**config.mk**
```make
export PLATFORM = asap7
export DESIGN_NAME = alu_uart_interface
export DESIGN_NICKNAME = d
export VERILOG_FILES = /design/src/rtl/alu_uart_interface_pkg.sv /design/src/rtl/alu_uart_interface_timeout_counter.sv /design/src/rtl/alu_uart_interface.sv
export SDC_FILE = /design/constraint.sdc
export NUM_CORES = 1
export LEC_CHECK = 0
export BUFFER_PORTS_ARGS = -buffer_cell BUFx2_ASAP7_75t_R
export CORE_AREA = 1.5 1.5 10.8 11
export CORNER = WC
export DETAILED_ROUTE_END_ITERATION = 7
export DIE_AREA = 0 0 12.3 12.5
export PLACE_DENSITY_LB_ADDON = 0.2
export SYNTH_ARGS = -nofsm -noshare
export SYNTH_HDL_FRONTEND = slang
export SYNTH_SLANG_ARGS = --single-unit
```
**constraint.sdc**
```tcl
# times in ps, capacitances in fF
create_clock -name CLK -period 530 [get_ports CLK]
set_input_delay 53 -clock CLK [delete_from_list [all_inputs] [get_ports CLK]]
set_output_delay 53 -clock CLK [all_outputs]
set_load 2 [all_outputs]
```
**src/rtl/alu_uart_interface_pkg.sv**
```systemverilog
// Shared definitions for the serial ALU front end: opcode constants,
// FSM state encoding and the opcode validity check.
package alu_uart_interface_pkg;

    localparam int OP_W = 6;

    localparam logic [OP_W-1:0] OP_ADD = 6'b100000;
    localparam logic [OP_W-1:0] OP_SUB = 6'b100010;
    localparam logic [OP_W-1:0] OP_AND = 6'b100100;
    localparam logic [OP_W-1:0] OP_OR  = 6'b100101;
    localparam logic [OP_W-1:0] OP_XOR = 6'b100110;
    localparam logic [OP_W-1:0] OP_NOR = 6'b100111;
    localparam logic [OP_W-1:0] OP_SRA = 6'b000011;
    localparam logic [OP_W-1:0] OP_SRL = 6'b000010;

    typedef enum logic [2:0] {
        WAIT_A  = 3'd0,
        WAIT_B  = 3'd1,
        WAIT_OP = 3'd2,
        EXEC    = 3'd3,
        WAIT_TX = 3'd4
    } state_t;

    function automatic logic is_valid_op(input logic [OP_W-1:0] op);
        case (op)
            OP_ADD, OP_SUB, OP_AND, OP_OR,
            OP_XOR, OP_NOR, OP_SRA, OP_SRL: return 1'b1;
            default:                        return 1'b0;
        endcase
    endfunction

endpackage

```
**src/rtl/alu_uart_interface_timeout_counter.sv**
```systemverilog
// Inter-byte idle counter: counts while enabled, pulses tc on the cycle
// the count sits at TIMEOUT-1, and restarts from zero on clear.
module alu_uart_interface_timeout_counter #(
    parameter int TIMEOUT = 1000000
) (
    input  logic clk,
    input  logic srst,
    input  logic clear,
    input  logic enable,
    output logic tc
);

    localparam int CW = (TIMEOUT > 1) ? $clog2(TIMEOUT) : 1;
    localparam logic [CW-1:0] TC_VAL = CW'(TIMEOUT - 1);

    logic [CW-1:0] r_count;
    logic          w_at_tc;

    assign w_at_tc = (r_count == TC_VAL);
    assign tc      = enable && w_at_tc;

    always_ff @(posedge clk) begin
        if (srst || clear) begin
            r_count <= '0;
        end else if (enable) begin
            r_count <= w_at_tc ? '0 : r_count + 1'b1;
        end
    end

endmodule

```
**src/rtl/alu_uart_interface.sv**
```systemverilog
// Collects A, B and opcode bytes from the UART receiver, drives the ALU,
// then hands the ALU result to the UART transmitter as a single byte.
module alu_uart_interface
    import alu_uart_interface_pkg::*;
#(
    parameter int NB_DATA = 8,
    parameter int NB_OP   = 6,
    parameter int TIMEOUT = 1000000
) (
    input  logic               CLK,
    input  logic               RESET,
    input  logic [NB_DATA-1:0] RX_DATA,
    input  logic               RX_DONE,
    input  logic               TX_DONE,
    input  logic [NB_DATA-1:0] ALU_RESULT,
    output logic [NB_DATA-1:0] ALU_A,
    output logic [NB_DATA-1:0] ALU_B,
    output logic [NB_OP-1:0]   ALU_OP,
    output logic [NB_DATA-1:0] TX_DATA,
    output logic               TX_START,
    output logic               ERR,
    output logic               BUSY
);

    state_t             r_state;
    state_t             w_state_next;
    logic [NB_DATA-1:0] r_alu_a, w_alu_a_next;
    logic [NB_DATA-1:0] r_alu_b, w_alu_b_next;
    logic [NB_OP-1:0]   r_alu_op, w_alu_op_next;
    logic [NB_DATA-1:0] r_tx_data, w_tx_data_next;
    logic               r_tx_start, w_tx_start_next;
    logic               r_err, w_err_next;

    logic w_hi_clear;
    logic w_op_ok;
    logic w_cnt_en;
    logic w_cnt_clear;
    logic w_timeout;

    // A byte wider than the opcode field is only legal with its upper bits clear
    generate
        if (NB_DATA > NB_OP) begin : g_hi_bits
            assign w_hi_clear = ~|RX_DATA[NB_DATA-1:NB_OP];
        end else begin : g_no_hi_bits
            assign w_hi_clear = 1'b1;
        end
    endgenerate

    assign w_op_ok = w_hi_clear && is_valid_op(RX_DATA[NB_OP-1:0]);

    assign w_cnt_en    = (r_state == WAIT_B) || (r_state == WAIT_OP);
    assign w_cnt_clear = !w_cnt_en || RX_DONE;

    alu_uart_interface_timeout_counter #(
        .TIMEOUT (TIMEOUT)
    ) u_timeout (
        .clk    (CLK),
        .srst   (RESET),
        .clear  (w_cnt_clear),
        .enable (w_cnt_en),
        .tc     (w_timeout)
    );

    always_comb begin
        w_state_next    = r_state;
        w_alu_a_next    = r_alu_a;
        w_alu_b_next    = r_alu_b;
        w_alu_op_next   = r_alu_op;
        w_tx_data_next  = r_tx_data;
        w_tx_start_next = 1'b0;
        w_err_next      = 1'b0;
        case (r_state)
            WAIT_A: begin
                if (RX_DONE) begin
                    w_alu_a_next = RX_DATA;
                    w_state_next = WAIT_B;
                end
            end
            WAIT_B: begin
                // A byte arriving on the expiry cycle still wins over the timeout
                if (RX_DONE) begin
                    w_alu_b_next = RX_DATA;
                    w_state_next = WAIT_OP;
                end else if (w_timeout) begin
                    w_err_next   = 1'b1;
                    w_state_next = WAIT_A;
                end
            end
            WAIT_OP: begin
                if (RX_DONE) begin
                    if (w_op_ok) begin
                        w_alu_op_next = RX_DATA[NB_OP-1:0];
                        w_state_next  = EXEC;
                    end else begin
                        w_err_next    = 1'b1;
                        w_state_next  = WAIT_A;
                    end
                end else if (w_timeout) begin
                    w_err_next   = 1'b1;
                    w_state_next = WAIT_A;
                end
            end
            EXEC: begin
                w_tx_data_next  = ALU_RESULT;
                w_tx_start_next = 1'b1;
                w_state_next    = WAIT_TX;
            end
            WAIT_TX: begin
                if (TX_DONE) begin
                    w_state_next = WAIT_A;
                end
            end
            default: begin
                w_state_next = WAIT_A;
            end
        endcase
    end

    always_ff @(posedge CLK) begin
        if (RESET) begin
            r_state    <= WAIT_A;
            r_alu_a    <= '0;
            r_alu_b    <= '0;
            r_alu_op   <= '0;
            r_tx_data  <= '0;
            r_tx_start <= 1'b0;
            r_err      <= 1'b0;
        end else begin
            r_state    <= w_state_next;
            r_alu_a    <= w_alu_a_next;
            r_alu_b    <= w_alu_b_next;
            r_alu_op   <= w_alu_op_next;
            r_tx_data  <= w_tx_data_next;
            r_tx_start <= w_tx_start_next;
            r_err      <= w_err_next;
        end
    end

    assign ALU_A    = r_alu_a;
    assign ALU_B    = r_alu_b;
    assign ALU_OP   = r_alu_op;
    assign TX_DATA  = r_tx_data;
    assign TX_START = r_tx_start;
    assign ERR      = r_err;
    assign BUSY     = (r_state != WAIT_A);

endmodule

```
== After elaboration in Yosys (flattened, before gate mapping) ==
Cells that the tools add are included.
Word-level totals
  flip-flop bits (word level): 55
  bits of input ports: 20
  output and inout bits: 33
  word-level logic and storage cells: 54
Cells by class
  $add $sub $neg: 1
  equal/unequal tests: 15
  muxes and demuxes: 15
  reduce and logical (&&, ||, !) cells: 15
Operator list (number)
  $eq 6x6->1 const B: 6
  $add 20x1->20 const B: 1
  $eq 20x20->1 const B: 1
  $mux 20: 1
  $mux 3: 5
  $pmux 3 s5: 1
  $eq 6x2->1 const B: 2
  $reduce_or 8->1: 1
  $eq 3x2->1 const B: 2
  $mux 1: 6
  $reduce_and 2->1: 3
  $ne 2x2->1 const B: 2
  $eq 3x1->1 const B: 1
  $eq 3x3->1 const B: 1
  $logic_not 3->1: 1
  $logic_or 1x1->1: 3
  $reduce_and 3->1: 1
  $reduce_bool 3->1: 1
  $logic_and 1x1->1: 2
  $logic_not 1->1: 2
  $mux 2: 1
  $pmux 1 s2: 1
  $reduce_or 2->1: 1

== Longest topological paths before layout ==
Gate-level depths: netlist of the first run.
  depth after elaboration: 7
  mapped depth: 7
  depth with buffers taken out: 5

== Modules after synthesis ==
A second synthesis of the first run with hierarchy kept.
Second synthesis, totals
  cells, all modules: 308
  area total of the unflattened synthesis: 38.593 um^2
Modules (own cells, without submodules)
  alu_uart_interface: instances 1, cells each 204, area each 24.174 um^2, sequential area each 10.206 um^2
  alu_uart_interface_timeout_counter: instances 1, cells each 104, area each 14.420 um^2, sequential area each 5.832 um^2

== Worst setup path before layout of the first run ==
OpenSTA, ideal clock, no wires.
  path type: reg-to-reg
  start: register u_timeout.r_count[0]
  end: register u_timeout.r_count[19]
  setup time: 27.6 ps
  arrival: 445.1 ps
  data required time: 502.4 ps
  slack: 57.3 ps
  stages on the path, launching flop included: 7
  buffers on the path: 1
  clock period less this slack: 472.7 ps
  path through: DFFHQNx1 > OR5x1 > OR4x1 > BUFx6f > OR5x1 > XOR2x2 > AND2x4
Between the ends
  longest elaborated chain between the ends: 2
  elaborated cells between the ends (all ways): 3
  those cells by class: add/sub: 1; eq/ne: 1; mux: 1
Ends and longest elaborated chain
  from (decl): RTL line alu_uart_interface_timeout_counter.sv:16  | logic [CW-1:0] r_count;
  from (signal assigned): RTL line alu_uart_interface_timeout_counter.sv:26  | r_count <= w_at_tc ? '0 : r_count + 1'b1;
  $add 20x1->20 or $eq 20x20->1 (tied branches): RTL line alu_uart_interface_timeout_counter.sv:26, alu_uart_interface_timeout_counter.sv:19
  $mux 20 (*): RTL line alu_uart_interface_timeout_counter.sv:26
Every way passes the cells marked *; elsewhere a longest branch is shown, timed or not.
A chain may end at the register's enable or synchronous reset.

== Worst setup path in the final report of the first run ==
Same ends and word-level chain as after synthesis.

==> results.ini, run 1 <==
[layout]
fin_nets = 358
design_area_um2 = 43.01
drive_gt1_share_pct = 44.38
area_delta_synth_final_pct = 13.72
num_antenna_cells = 0
num-fill-cells = 466

[floorplanning]
fp.coreArea_um2 = 85.26
die_x_um = 12.30
rows = 34
ioPinCount = 53
start_util_pct = 44.36
die_area_um2 = 153.8
die_h_um = 12.50

[clock_tree]
htreeDepth = 2
cts_buffers = 5
path_clk_slew_ps = 80
postCtsSetupBuffers = 0
clk_latency_ps = 90
cts_sinks = 55
cts-root-buf = BUFx2
cts.path.max_buffers = 2
cts_tree = built

[drt]
wire_per_inst_um = 1.645
drt_iter0_drc = 37
wl_m4_um = 38
via_per_inst = 6.200
dr.pass1.iters = 2
ant_nets = 0
remaining_drc_errors = 0
routed-via-count = 2517
wl_m2_um = 286
wl_um = 668
dr_wl_m3_um = 306

[global_route]
grt_max_degree = 32
gr-total-overflow = 0
track_usage_pct = 5.263
grt_pass1_vias = 2303
grt_pass1_wl_mm = 1.052

[hold_path]
hold_depth = 2
hold_path_startpoint = RX_DATA[5]
min_path_type = in2reg
hold_path_end = ALU_B[5]

[timing]
rsz0062_at_grt = no
setup_viol = 0
fin_skew_ps = 12.75
slew-limit-headroom_pct = 16.98
max_freq_ghz = 2.078
fin_crit_sh_pct = 90.82
slew_violations = 0
min_period_ps = 481.3
setup_tns_ps = 0
fin_ws_ps = 48.68
worst_slew_pin_slew_ps = 265.7
finalHoldViolCount = 0

[worst_setup_path]
path_max_fanout = 10
cp_common_cell = OR5x1
path_cells = OR5x1 > OR4x1 > OR5x1 > XOR2x2 > AND2x4
worst-r2r-setup-slack_ps = 49
max_stage_delay_ps = 111
critPathRequiredTime_ps = 603
timing_worst_setup_path_type = reg2reg
slowest_stage = DFFHQNx1
path_buf_inv = 0
crit_family = simple AND/OR/NAND/NOR gates
reg2reg_depth = 5
cp.arrival_ps = 554
crit_path_end_kind = flip-flop
r2r_start = u_timeout.r_count[0]
r2r_end = u_timeout.r_count[19]
start_kind = flip-flop
crit_cells = 5

[yosys]
synth_most_common_cell = DFFHQNx1
synth.distinct_cells = 29
seq_area_frac_synth_pct = 42.41
yosys-top-cells-area = DFFHQNx1, OA211x2, BUFx2
synth_top_area_cell = DFFHQNx1
ys_seq_elements = 55
yosys-top-cells-count = DFFHQNx1, BUFx2, INVx1, OA211x2, NAND2x1
synth_area_um2 = 37.82
synth_ff_type = DFFHQNx1
ys_warn_count = 1
synth-async-reset-ratio_pct = 0
syn_nets = 317
syn_inst = 297
synth_top_area_share_pct = 42.41
avgSynthCellArea_um2 = 0.1273

[power_and_ir_drop]
switching_share_pct = 24.23
p_per_area_nw_per_um2 = 4229
p_sw_uw = 44.07
power.share.combinational_pct = 14.9
total_power_uw = 181.9
ir_drop_v = 0.001400
power_frac_seq_pct = 56.1
p_leak_nw = 559.9
pwr-share-clk_pct = 29.0
internal-power_uw = 137.3

[placement]
port_buffers = 52
dp_slack_ps = 57.48
gp_congestion = 0.5281
dpl_cell_area_um2 = 40.75
hpwl_um = 485.1

[flow_run]
drv_cap = 0

[outcome]
status = complete, no violations

==> power by group through the flow <==
| stage | sequential (mW) | clock [mW] | combinational [mW] |
|---|---|---|---|
| 6_report | 0.102 | 0.0527 | 0.0271 |
| 5_1_grt | 0.102 | 0.0561 | 0.0287 |
| 4_1_cts | 0.102 | 0.0536 | 0.0265 |
| 3_5_place_dp | 0.106 | 0 | 0.0255 |
| 3_3_place_gp | 0.106 | 0 | 0.0255 |
| 2_1_floorplan | 0.106 | 0 | 0.0205 |
==> layer usage <==
| layer | vias to the layer above | part of all wire [%] | track usage, % |
|---|---|---|---|
| M4 | 36 | 5.7 | 1.537 |
| M5 | 0 | 5.5 | 2.262 |
| M3 | 113 | 46 | 9.879 |
| M2 | 1328 | 43 | 12.04 |
| M1 | 1040 | - | - |
| M6 | 0 | 0 | 0 |
| M7 | - | 0 | 0 |
==> stage by stage <==
stage | util [%] | cells | hold WS [ps]
final | 50.44 | 406 | 8.621
after global routing | 50.44 | 406 | 2.060
after CTS | 49.68 | 397 | 0.001943
after detailed placement | 47.79 | 380 | 87.30
after global placement | 47.79 | 380 | 85.78
after floorplan | - | 297 | 44.32
==> placed cells by master (no fill, tap or decap), drive strengths merged <==
cell type	Yosys	routed
AND5	1	1
AND2	13	13
AOI221	1	1
OR5	4	4
OR2	5	5
AND3	11	11
XNOR2	2	2
NAND2	23	23
AO31	1	1
OR4	12	12
XOR2	10	10
AND4	2	2
OA211	31	31
INV	40	41
OR3	9	9
OAI21	2	2
NOR2	8	8
AO21	18	18
OA21	1	1
NOR3	1	1
DFFHQN	55	55
AO32	1	1
BUF	44	84
AOI21	2	2
==> how the worst max path moves through the flow <==
stage	start	to	slack (ps)
finish	u_timeout.r_count[0]	u_timeout.r_count[19]	49
global route	u_timeout.r_count[0]	u_timeout.r_count[19]	36
CTS	u_timeout.r_count[0]	u_timeout.r_count[19]	47
detailed placement	u_timeout.r_count[0]	u_timeout.r_count[19]	57
global placement	u_timeout.r_count[0]	u_timeout.r_count[19]	62
floorplan	u_timeout.r_count[0]	u_timeout.r_count[19]	57
==> kinds of logic after synthesis <==
group                     count (synthesis)  share of synthesized area (%)
and+or+nand+nor                          89                          22.24
xor gates and xnor gates                 12                          5.166
AOI/OAI and AO/OA                        57                          16.69
buffers and inverters                    84                          13.49
DFF                                      55                          42.41
==> flip-flops by register name (all words and copies together), names as in the netlist <==
register,cells
TX_DATA,8
r_state,3
TX_START,1
ALU_B,8
ALU_A,8
ERR,1
u_timeout.r_count,20
ALU_OP,6
==> timing repair <==
item	in CTS	in global routing
resized for setup	0	0
hold buffers	10	9
hold endpoints to repair	10	12
==> layout make-up <==
cell class              instances  area [um2]  area share [%]
repair buffers                 78       5.686           13.22
flip-flops and latches         55       16.04           37.29
inverters                      40       1.750           4.068
clock inverters                 1     0.07290          0.1695
multi-input cells             158       16.68           38.78
well taps                      68       1.983           4.610
clock buffers                   6      0.8019           1.864
==> worst reg2reg max path, stage by stage, from the launching register on <==
cell      delay, ps
DFFHQNx1        111
OR5x1            83
OR4x1           102
OR5x1            90
XOR2x2           57
AND2x4           26
No activity file was read; power rests on OpenSTA's default activity.
==> run 2, diff against run 1 <==
--- a/config.mk
+++ b/config.mk
@@ -6,10 +6,12 @@
 export NUM_CORES = 1
 export LEC_CHECK = 0
 export BUFFER_PORTS_ARGS = -buffer_cell BUFx2_ASAP7_75t_R
-export CORE_AREA = 1.5 1.5 10.8 11
+export CELL_PAD_IN_SITES_DETAIL_PLACEMENT = 0
+export CELL_PAD_IN_SITES_GLOBAL_PLACEMENT = 1
+export CORE_AREA = 1.5 1.5 10.9 11.1
 export CORNER = WC
 export DETAILED_ROUTE_END_ITERATION = 7
-export DIE_AREA = 0 0 12.3 12.5
+export DIE_AREA = 0 0 12.4 12.6
 export PLACE_DENSITY_LB_ADDON = 0.2
 export SYNTH_ARGS = -nofsm -noshare
 export SYNTH_HDL_FRONTEND = slang
==> run 2 against run 1 <==
Register-to-register slack got worse by 5 ps. Core utilization fell by 2.2 points. Combinational power barely moved. Critical path depth did not move.
==> results.ini, run 2 (synthesis results as in run 1) <==
[timing]
rsz0062_at_grt = no
fin_skew_ps = 12.02  ; -0.7206 ps
setup_viol = 0  ; unchanged
fin_crit_sh_pct = 91.71  ; +0.90 points
slew-limit-headroom_pct = 18.09  ; +1.1 points
finalHoldViolCount = 0  ; unchanged
slew_violations = 0  ; unchanged
max_freq_ghz = 2.057  ; -0.98%
min_period_ps = 486.1  ; +4.744 ps
worst_slew_pin_slew_ps = 262.1  ; -3.552 ps
setup_tns_ps = 0  ; unchanged

[layout]
utilization_pct = 48.21  ; -2.2 points
area_delta_synth_final_pct = 12.53
num_antenna_cells = 0  ; unchanged
final-seq-area_um2 = 16.04  ; unchanged
multi_input_area_um2 = 16.68  ; unchanged
final_cell_mix = BUFx2, DFFHQNx1, INVx1
regMostFlops = u_timeout.r_count
largest_reg_flops = 20  ; unchanged
num-fill-cells = 490  ; +5.2%
drive_gt1_share_pct = 44.05  ; -0.33 points
layout_commonest_cell = BUFx2
fin_nets = 355  ; -0.84%

[power_and_ir_drop]
p_per_area_nw_per_um2 = 3975  ; -6.0%
ir_drop_v = 0.001203  ; -14%
p_leak_nw = 549.2  ; -1.9%
total_power_uw = 169.2  ; -7.0%

[drt]
via_per_inst = 6.170  ; -0.48%
dr.pass1.iters = 2  ; unchanged
routed-via-count = 2505  ; -0.48%
ant_nets = 0  ; unchanged
wl_um = 668  ; unchanged
wire_per_inst_um = 1.645  ; unchanged
remaining_drc_errors = 0  ; unchanged
drt_iter0_drc = 35  ; -5.4%

[placement]
gp_congestion = 0.5240  ; -0.78%
port_buffers = 52  ; unchanged
hpwl_um = 489.1  ; +0.82%

[clock_tree]
cts-root-buf = BUFx2
cts_sinks = 55  ; unchanged
cts.path.max_buffers = 2  ; unchanged
cts_buffers = 5  ; unchanged
htreeDepth = 2  ; unchanged
path_clk_slew_ps = 71  ; -9 ps
clk_latency_ps = 89  ; about the same
cts_tree = built
post_cts_resized = 0  ; unchanged

[worst_setup_path]
worst-r2r-setup-slack_ps = 44  ; -5 ps
reg2reg_depth = 5  ; unchanged
crit_path_end_kind = flip-flop
path_max_fanout = 10  ; unchanged
critPathRequiredTime_ps = 596  ; -6 ps
timing_worst_setup_path_type = reg2reg
cp.arrival_ps = 553  ; about the same
r2r_end = u_timeout.r_count[19]
start_kind = flip-flop
r2r_start = u_timeout.r_count[0]
setup.worst_path.start = u_timeout.r_count[0]

[global_route]
gr-total-overflow = 0  ; unchanged
grt_max_degree = 32  ; unchanged
track_usage_pct = 5.200  ; -0.063 points
grt_pass1_wl_mm = 1.090  ; +3.6%
grt_pass1_vias = 2405  ; +4.4%

[hold_path]
hold_path_end = TX_START
min_path_type = in2reg
hold_path_startpoint = RESET
hold_depth = 3  ; +1

[floorplanning]
die_h_um = 12.60  ; +0.80%
die_area_um2 = 156.2  ; +1.6%
start_util_pct = 42.84  ; -1.5 points
die_x_um = 12.40  ; +0.81%
rows = 35  ; +2.9%
fp.coreArea_um2 = 88.28  ; +3.5%
ioPinCount = 53  ; unchanged

[outcome]
status = complete, no violations

[flow_run]
drv_cap = 0  ; unchanged

[run 2: cell count changes in the layout (fill, tap and decap cells not counted), sizes merged]
cell  delta
BUF      -3
INV      +1
[run 2: area by class of cell]
| type | count | area share, % |
|---|---|---|
| Clock inverter | 2 | 0.3426 |
| Clock buffer | 6 | 1.028 |
| Timing Repair Buffer | 75 | 12.85 |
| Multi-Input combinational cell | 158 | 39.19 |
| Inverter | 40 | 4.111 |
| Tap cell | 70 | 4.796 |
| Sequential cell | 55 | 37.68 |
[run 2: how the worst max path moves through the flow]
| stage | cells after the start | slack, ps | end |
|---|---|---|---|
| detailed placement | 5 | 57 | u_timeout.r_count[19] |
| finish | 5 | 44 | u_timeout.r_count[19] |
| floorplan | 6 | 57 | u_timeout.r_count[19] |
| CTS | 5 | 44 | u_timeout.r_count[19] |
| global route | 5 | 28 | u_timeout.r_count[19] |
| global placement | 5 | 63 | u_timeout.r_count[19] |
[run 2: timing repair]
action                                  CTS  global route
endpoints found under the setup margin    0             0
setup buffers                             0             0
hold buffers                             11             5
endpoints found under the hold margin    10             8
[run 2: stage by stage]
stage | setup WS [ps] | cells | hold WS (ps) | area (um2)
global route | 28.45 | 406 | 0.1314 | 42.56
floorplan | 57.32 | 297 | 44.32 | 37.82
detailed placement | 57.22 | 382 | 87.17 | 40.81
CTS | 43.57 | 401 | 0.1221 | 42.19
global placement | 62.83 | 382 | 86.13 | 40.81
finish | 43.93 | 406 | 6.794 | 42.56
[run 2: worst max-delay path: stages, from the launching register on]
cell	delay (ps)
DFFHQNx1	110
OR5x1	84
OR4x1	101
OR5x1	88
XOR2x2	56
AND2x4	26
[run 2: layer usage]
layer | share of wire [%] | up-vias | track usage [%] | wire [um]
M6 | 0 | 0 | 0 | 0
M7 | 0 | - | 0 | 0
M4 | 5.2 | 41 | 1.393 | 35
M3 | 47 | 104 | 10.25 | 317
M5 | 5.2 | 0 | 2.002 | 35
M1 | - | 1036 | - | -
M2 | 42 | 1324 | 11.73 | 280
[run 2: report_power, final]
part           switching, mW  leakage, nW  internal [mW]
Combinational         0.0133          399         0.0131
Clock                 0.0298         7.78         0.0105
Sequential           0.00119          142          0.101
==> run 3, diff against run 2 <==
--- a/config.mk
+++ b/config.mk
@@ -12,6 +12,7 @@
 export CORNER = WC
 export DETAILED_ROUTE_END_ITERATION = 7
 export DIE_AREA = 0 0 12.4 12.6
+export HOLD_SLACK_MARGIN = 8.0
 export PLACE_DENSITY_LB_ADDON = 0.2
 export SYNTH_ARGS = -nofsm -noshare
 export SYNTH_HDL_FRONTEND = slang
==> run 3 against run 2 <==
Die area did not move. Clock power hardly changed. Cell area increased by 0.51%. Fmax shrank 0.24%. First-iteration DRC count rose by 20%. Worst hold slack gained 8.6 ps. Clock skew is 0.069 ps higher. Non-clock buffer count rose by 3. Via count up 1.2%.
==> results.ini, run 3 (synthesis results as in run 1) <==
[placement]
gp_congestion = 0.5240  ; unchanged
dp_slack_ps = 57.22  ; unchanged
dp.cells = 382  ; unchanged
port_buffers = 52  ; unchanged
hpwl_um = 489.1  ; unchanged

[drt]
via_per_inst = 6.198  ; +0.46%
ant_nets = 0  ; unchanged
wire_per_inst_um = 1.643  ; -0.14%
wl_um = 672  ; +0.60%
remaining_drc_errors = 0  ; unchanged
drt_iter0_drc = 42  ; +20%
dr.pass1.iters = 2  ; unchanged
routed-via-count = 2535  ; +1.2%

[worst_setup_path]
r2r_start = u_timeout.r_count[0]
cp.arrival_ps = 554  ; about the same
start_kind = flip-flop
critPathRequiredTime_ps = 596  ; about the same
worst-r2r-setup-slack_ps = 43  ; about the same
timing_worst_setup_path_type = reg2reg
crit_path_end_kind = flip-flop
path_max_fanout = 10  ; unchanged
r2r_end = u_timeout.r_count[19]
endpoint = u_timeout.r_count[19]
setup.worst_path.start = u_timeout.r_count[0]
reg2reg_depth = 5  ; unchanged

[timing]
slew-limit-headroom_pct = 18.46  ; +0.37 points
slew_violations = 0  ; unchanged
fin_ws_ps = 42.78  ; -1.152 ps
setup_viol = 0  ; unchanged
finalHoldViolCount = 0  ; unchanged
rsz0062_at_grt = no
worst_slew_pin_slew_ps = 260.9  ; -1.192 ps
setup_tns_ps = 0  ; unchanged
whs_ps = 15.36  ; +8.563 ps
max_freq_ghz = 2.052  ; -0.24%
min_period_ps = 487.2  ; +1.152 ps
fin_skew_ps = 12.09  ; +0.06940 ps
fin_crit_sh_pct = 91.93  ; +0.22 points

[global_route]
track_usage_pct = 5.236  ; +0.036 points
grt_pass1_wl_mm = 1.099  ; +0.83%
grt_max_degree = 32  ; unchanged
gr-total-overflow = 0  ; unchanged
grt_pass1_vias = 2453  ; +2.0%

[floorplanning]
ioPinCount = 53  ; unchanged
die_area_um2 = 156.2  ; unchanged
die_x_um = 12.40  ; unchanged
rows = 35  ; unchanged
start_util_pct = 42.84  ; unchanged
fp.coreArea_um2 = 88.28  ; unchanged
die_h_um = 12.60  ; unchanged

[layout]
fin_cells = 409  ; +0.74%
layout_commonest_cell = BUFx2
drive_gt1_share_pct = 44.54  ; +0.50 points
area_delta_synth_final_pct = 13.11
fin_nets = 358  ; +0.85%
regMostFlops = u_timeout.r_count
largest_reg_flops = 20  ; unchanged
final_cell_mix = BUFx2, DFFHQNx1, INVx1
num_antenna_cells = 0  ; unchanged
utilization_pct = 48.46  ; +0.25 points

[clock_tree]
postCtsSetupBuffers = 0  ; unchanged
cts_sinks = 55  ; unchanged
cts.path.max_buffers = 2  ; unchanged
post_cts_resized = 0  ; unchanged
clk_latency_ps = 89  ; about the same
path_clk_slew_ps = 79  ; +8 ps
cts-root-buf = BUFx2
cts_buffers = 5  ; unchanged
ctsHoldBuffers = 18  ; +7
cts_tree = built
htreeDepth = 2  ; unchanged

[flow_run]
drv_cap = 0  ; unchanged

[power_and_ir_drop]
p_leak_nw = 552.0  ; +0.52%
ir_drop_v = 0.001204  ; about the same
p_per_area_nw_per_um2 = 3970  ; -0.14%

[hold_path]
min_path_type = in2reg

[outcome]
status = complete, no violations

run 3: cell count changes in the layout (fill, tap and decap cells not counted):
cell   previous run  this run
BUFx2            81        84
run 3: final cells by class:
cell class	instances	area (um2)
clock buffer	6	0.4374
inverter	40	1.750
clock inverter	2	0.1458
sequential	55	16.04
fill	487	45.50
tap	70	2.041
timing repair buffer	78	5.686
multi-input combinational	158	16.68
run 3: stage by stage:
| stage | cell area, um2 | power, mW |
|---|---|---|
| 2_1_floorplan | 37.82 | 0.1265 |
| 3_3_place_gp | 40.81 | 0.1316 |
| 3_5_place_dp | 40.81 | 0.1316 |
| 4_1_cts | 42.70 | 0.1708 |
| 5_1_grt | 42.78 | 0.1755 |
| 6_report | 42.78 | 0.1698 |
run 3: per-layer routing:
metal	global-route usage, %	wire, um	vias up
M1	-	-	1041
M2	11.78	283	1338
M3	10.27	315	111
M4	1.393	34	43
M5	2.130	37	2
M6	0	0	0
M7	0	0	-
run 3: critical path, cell delays in order, from the launching register on:
cell and delay [ps]:
DFFHQNx1 110, OR5x1 84, OR4x1 101, OR5x1 88, XOR2x2 56, AND2x4 26
run 3: power by group:
part / switching, mW / internal [mW]
sequential: 0.00119 / 0.101
clock: 0.0301 / 0.0105
combinational: 0.0134 / 0.0133
total: 0.0447 / 0.125
run 3: how the worst min path moves through the flow:
stage | startpoint | cells past startpoint | to
2_1_floorplan | RESET | 1 | r_state[2]
3_3_place_gp | RESET | 2 | r_state[2]
3_5_place_dp | RESET | 2 | r_state[2]
4_1_cts | RX_DATA[5] | 2 | ALU_B[5]
5_1_grt | RX_DONE | 3 | r_state[0]
6_report | RX_DONE | 3 | r_state[0]
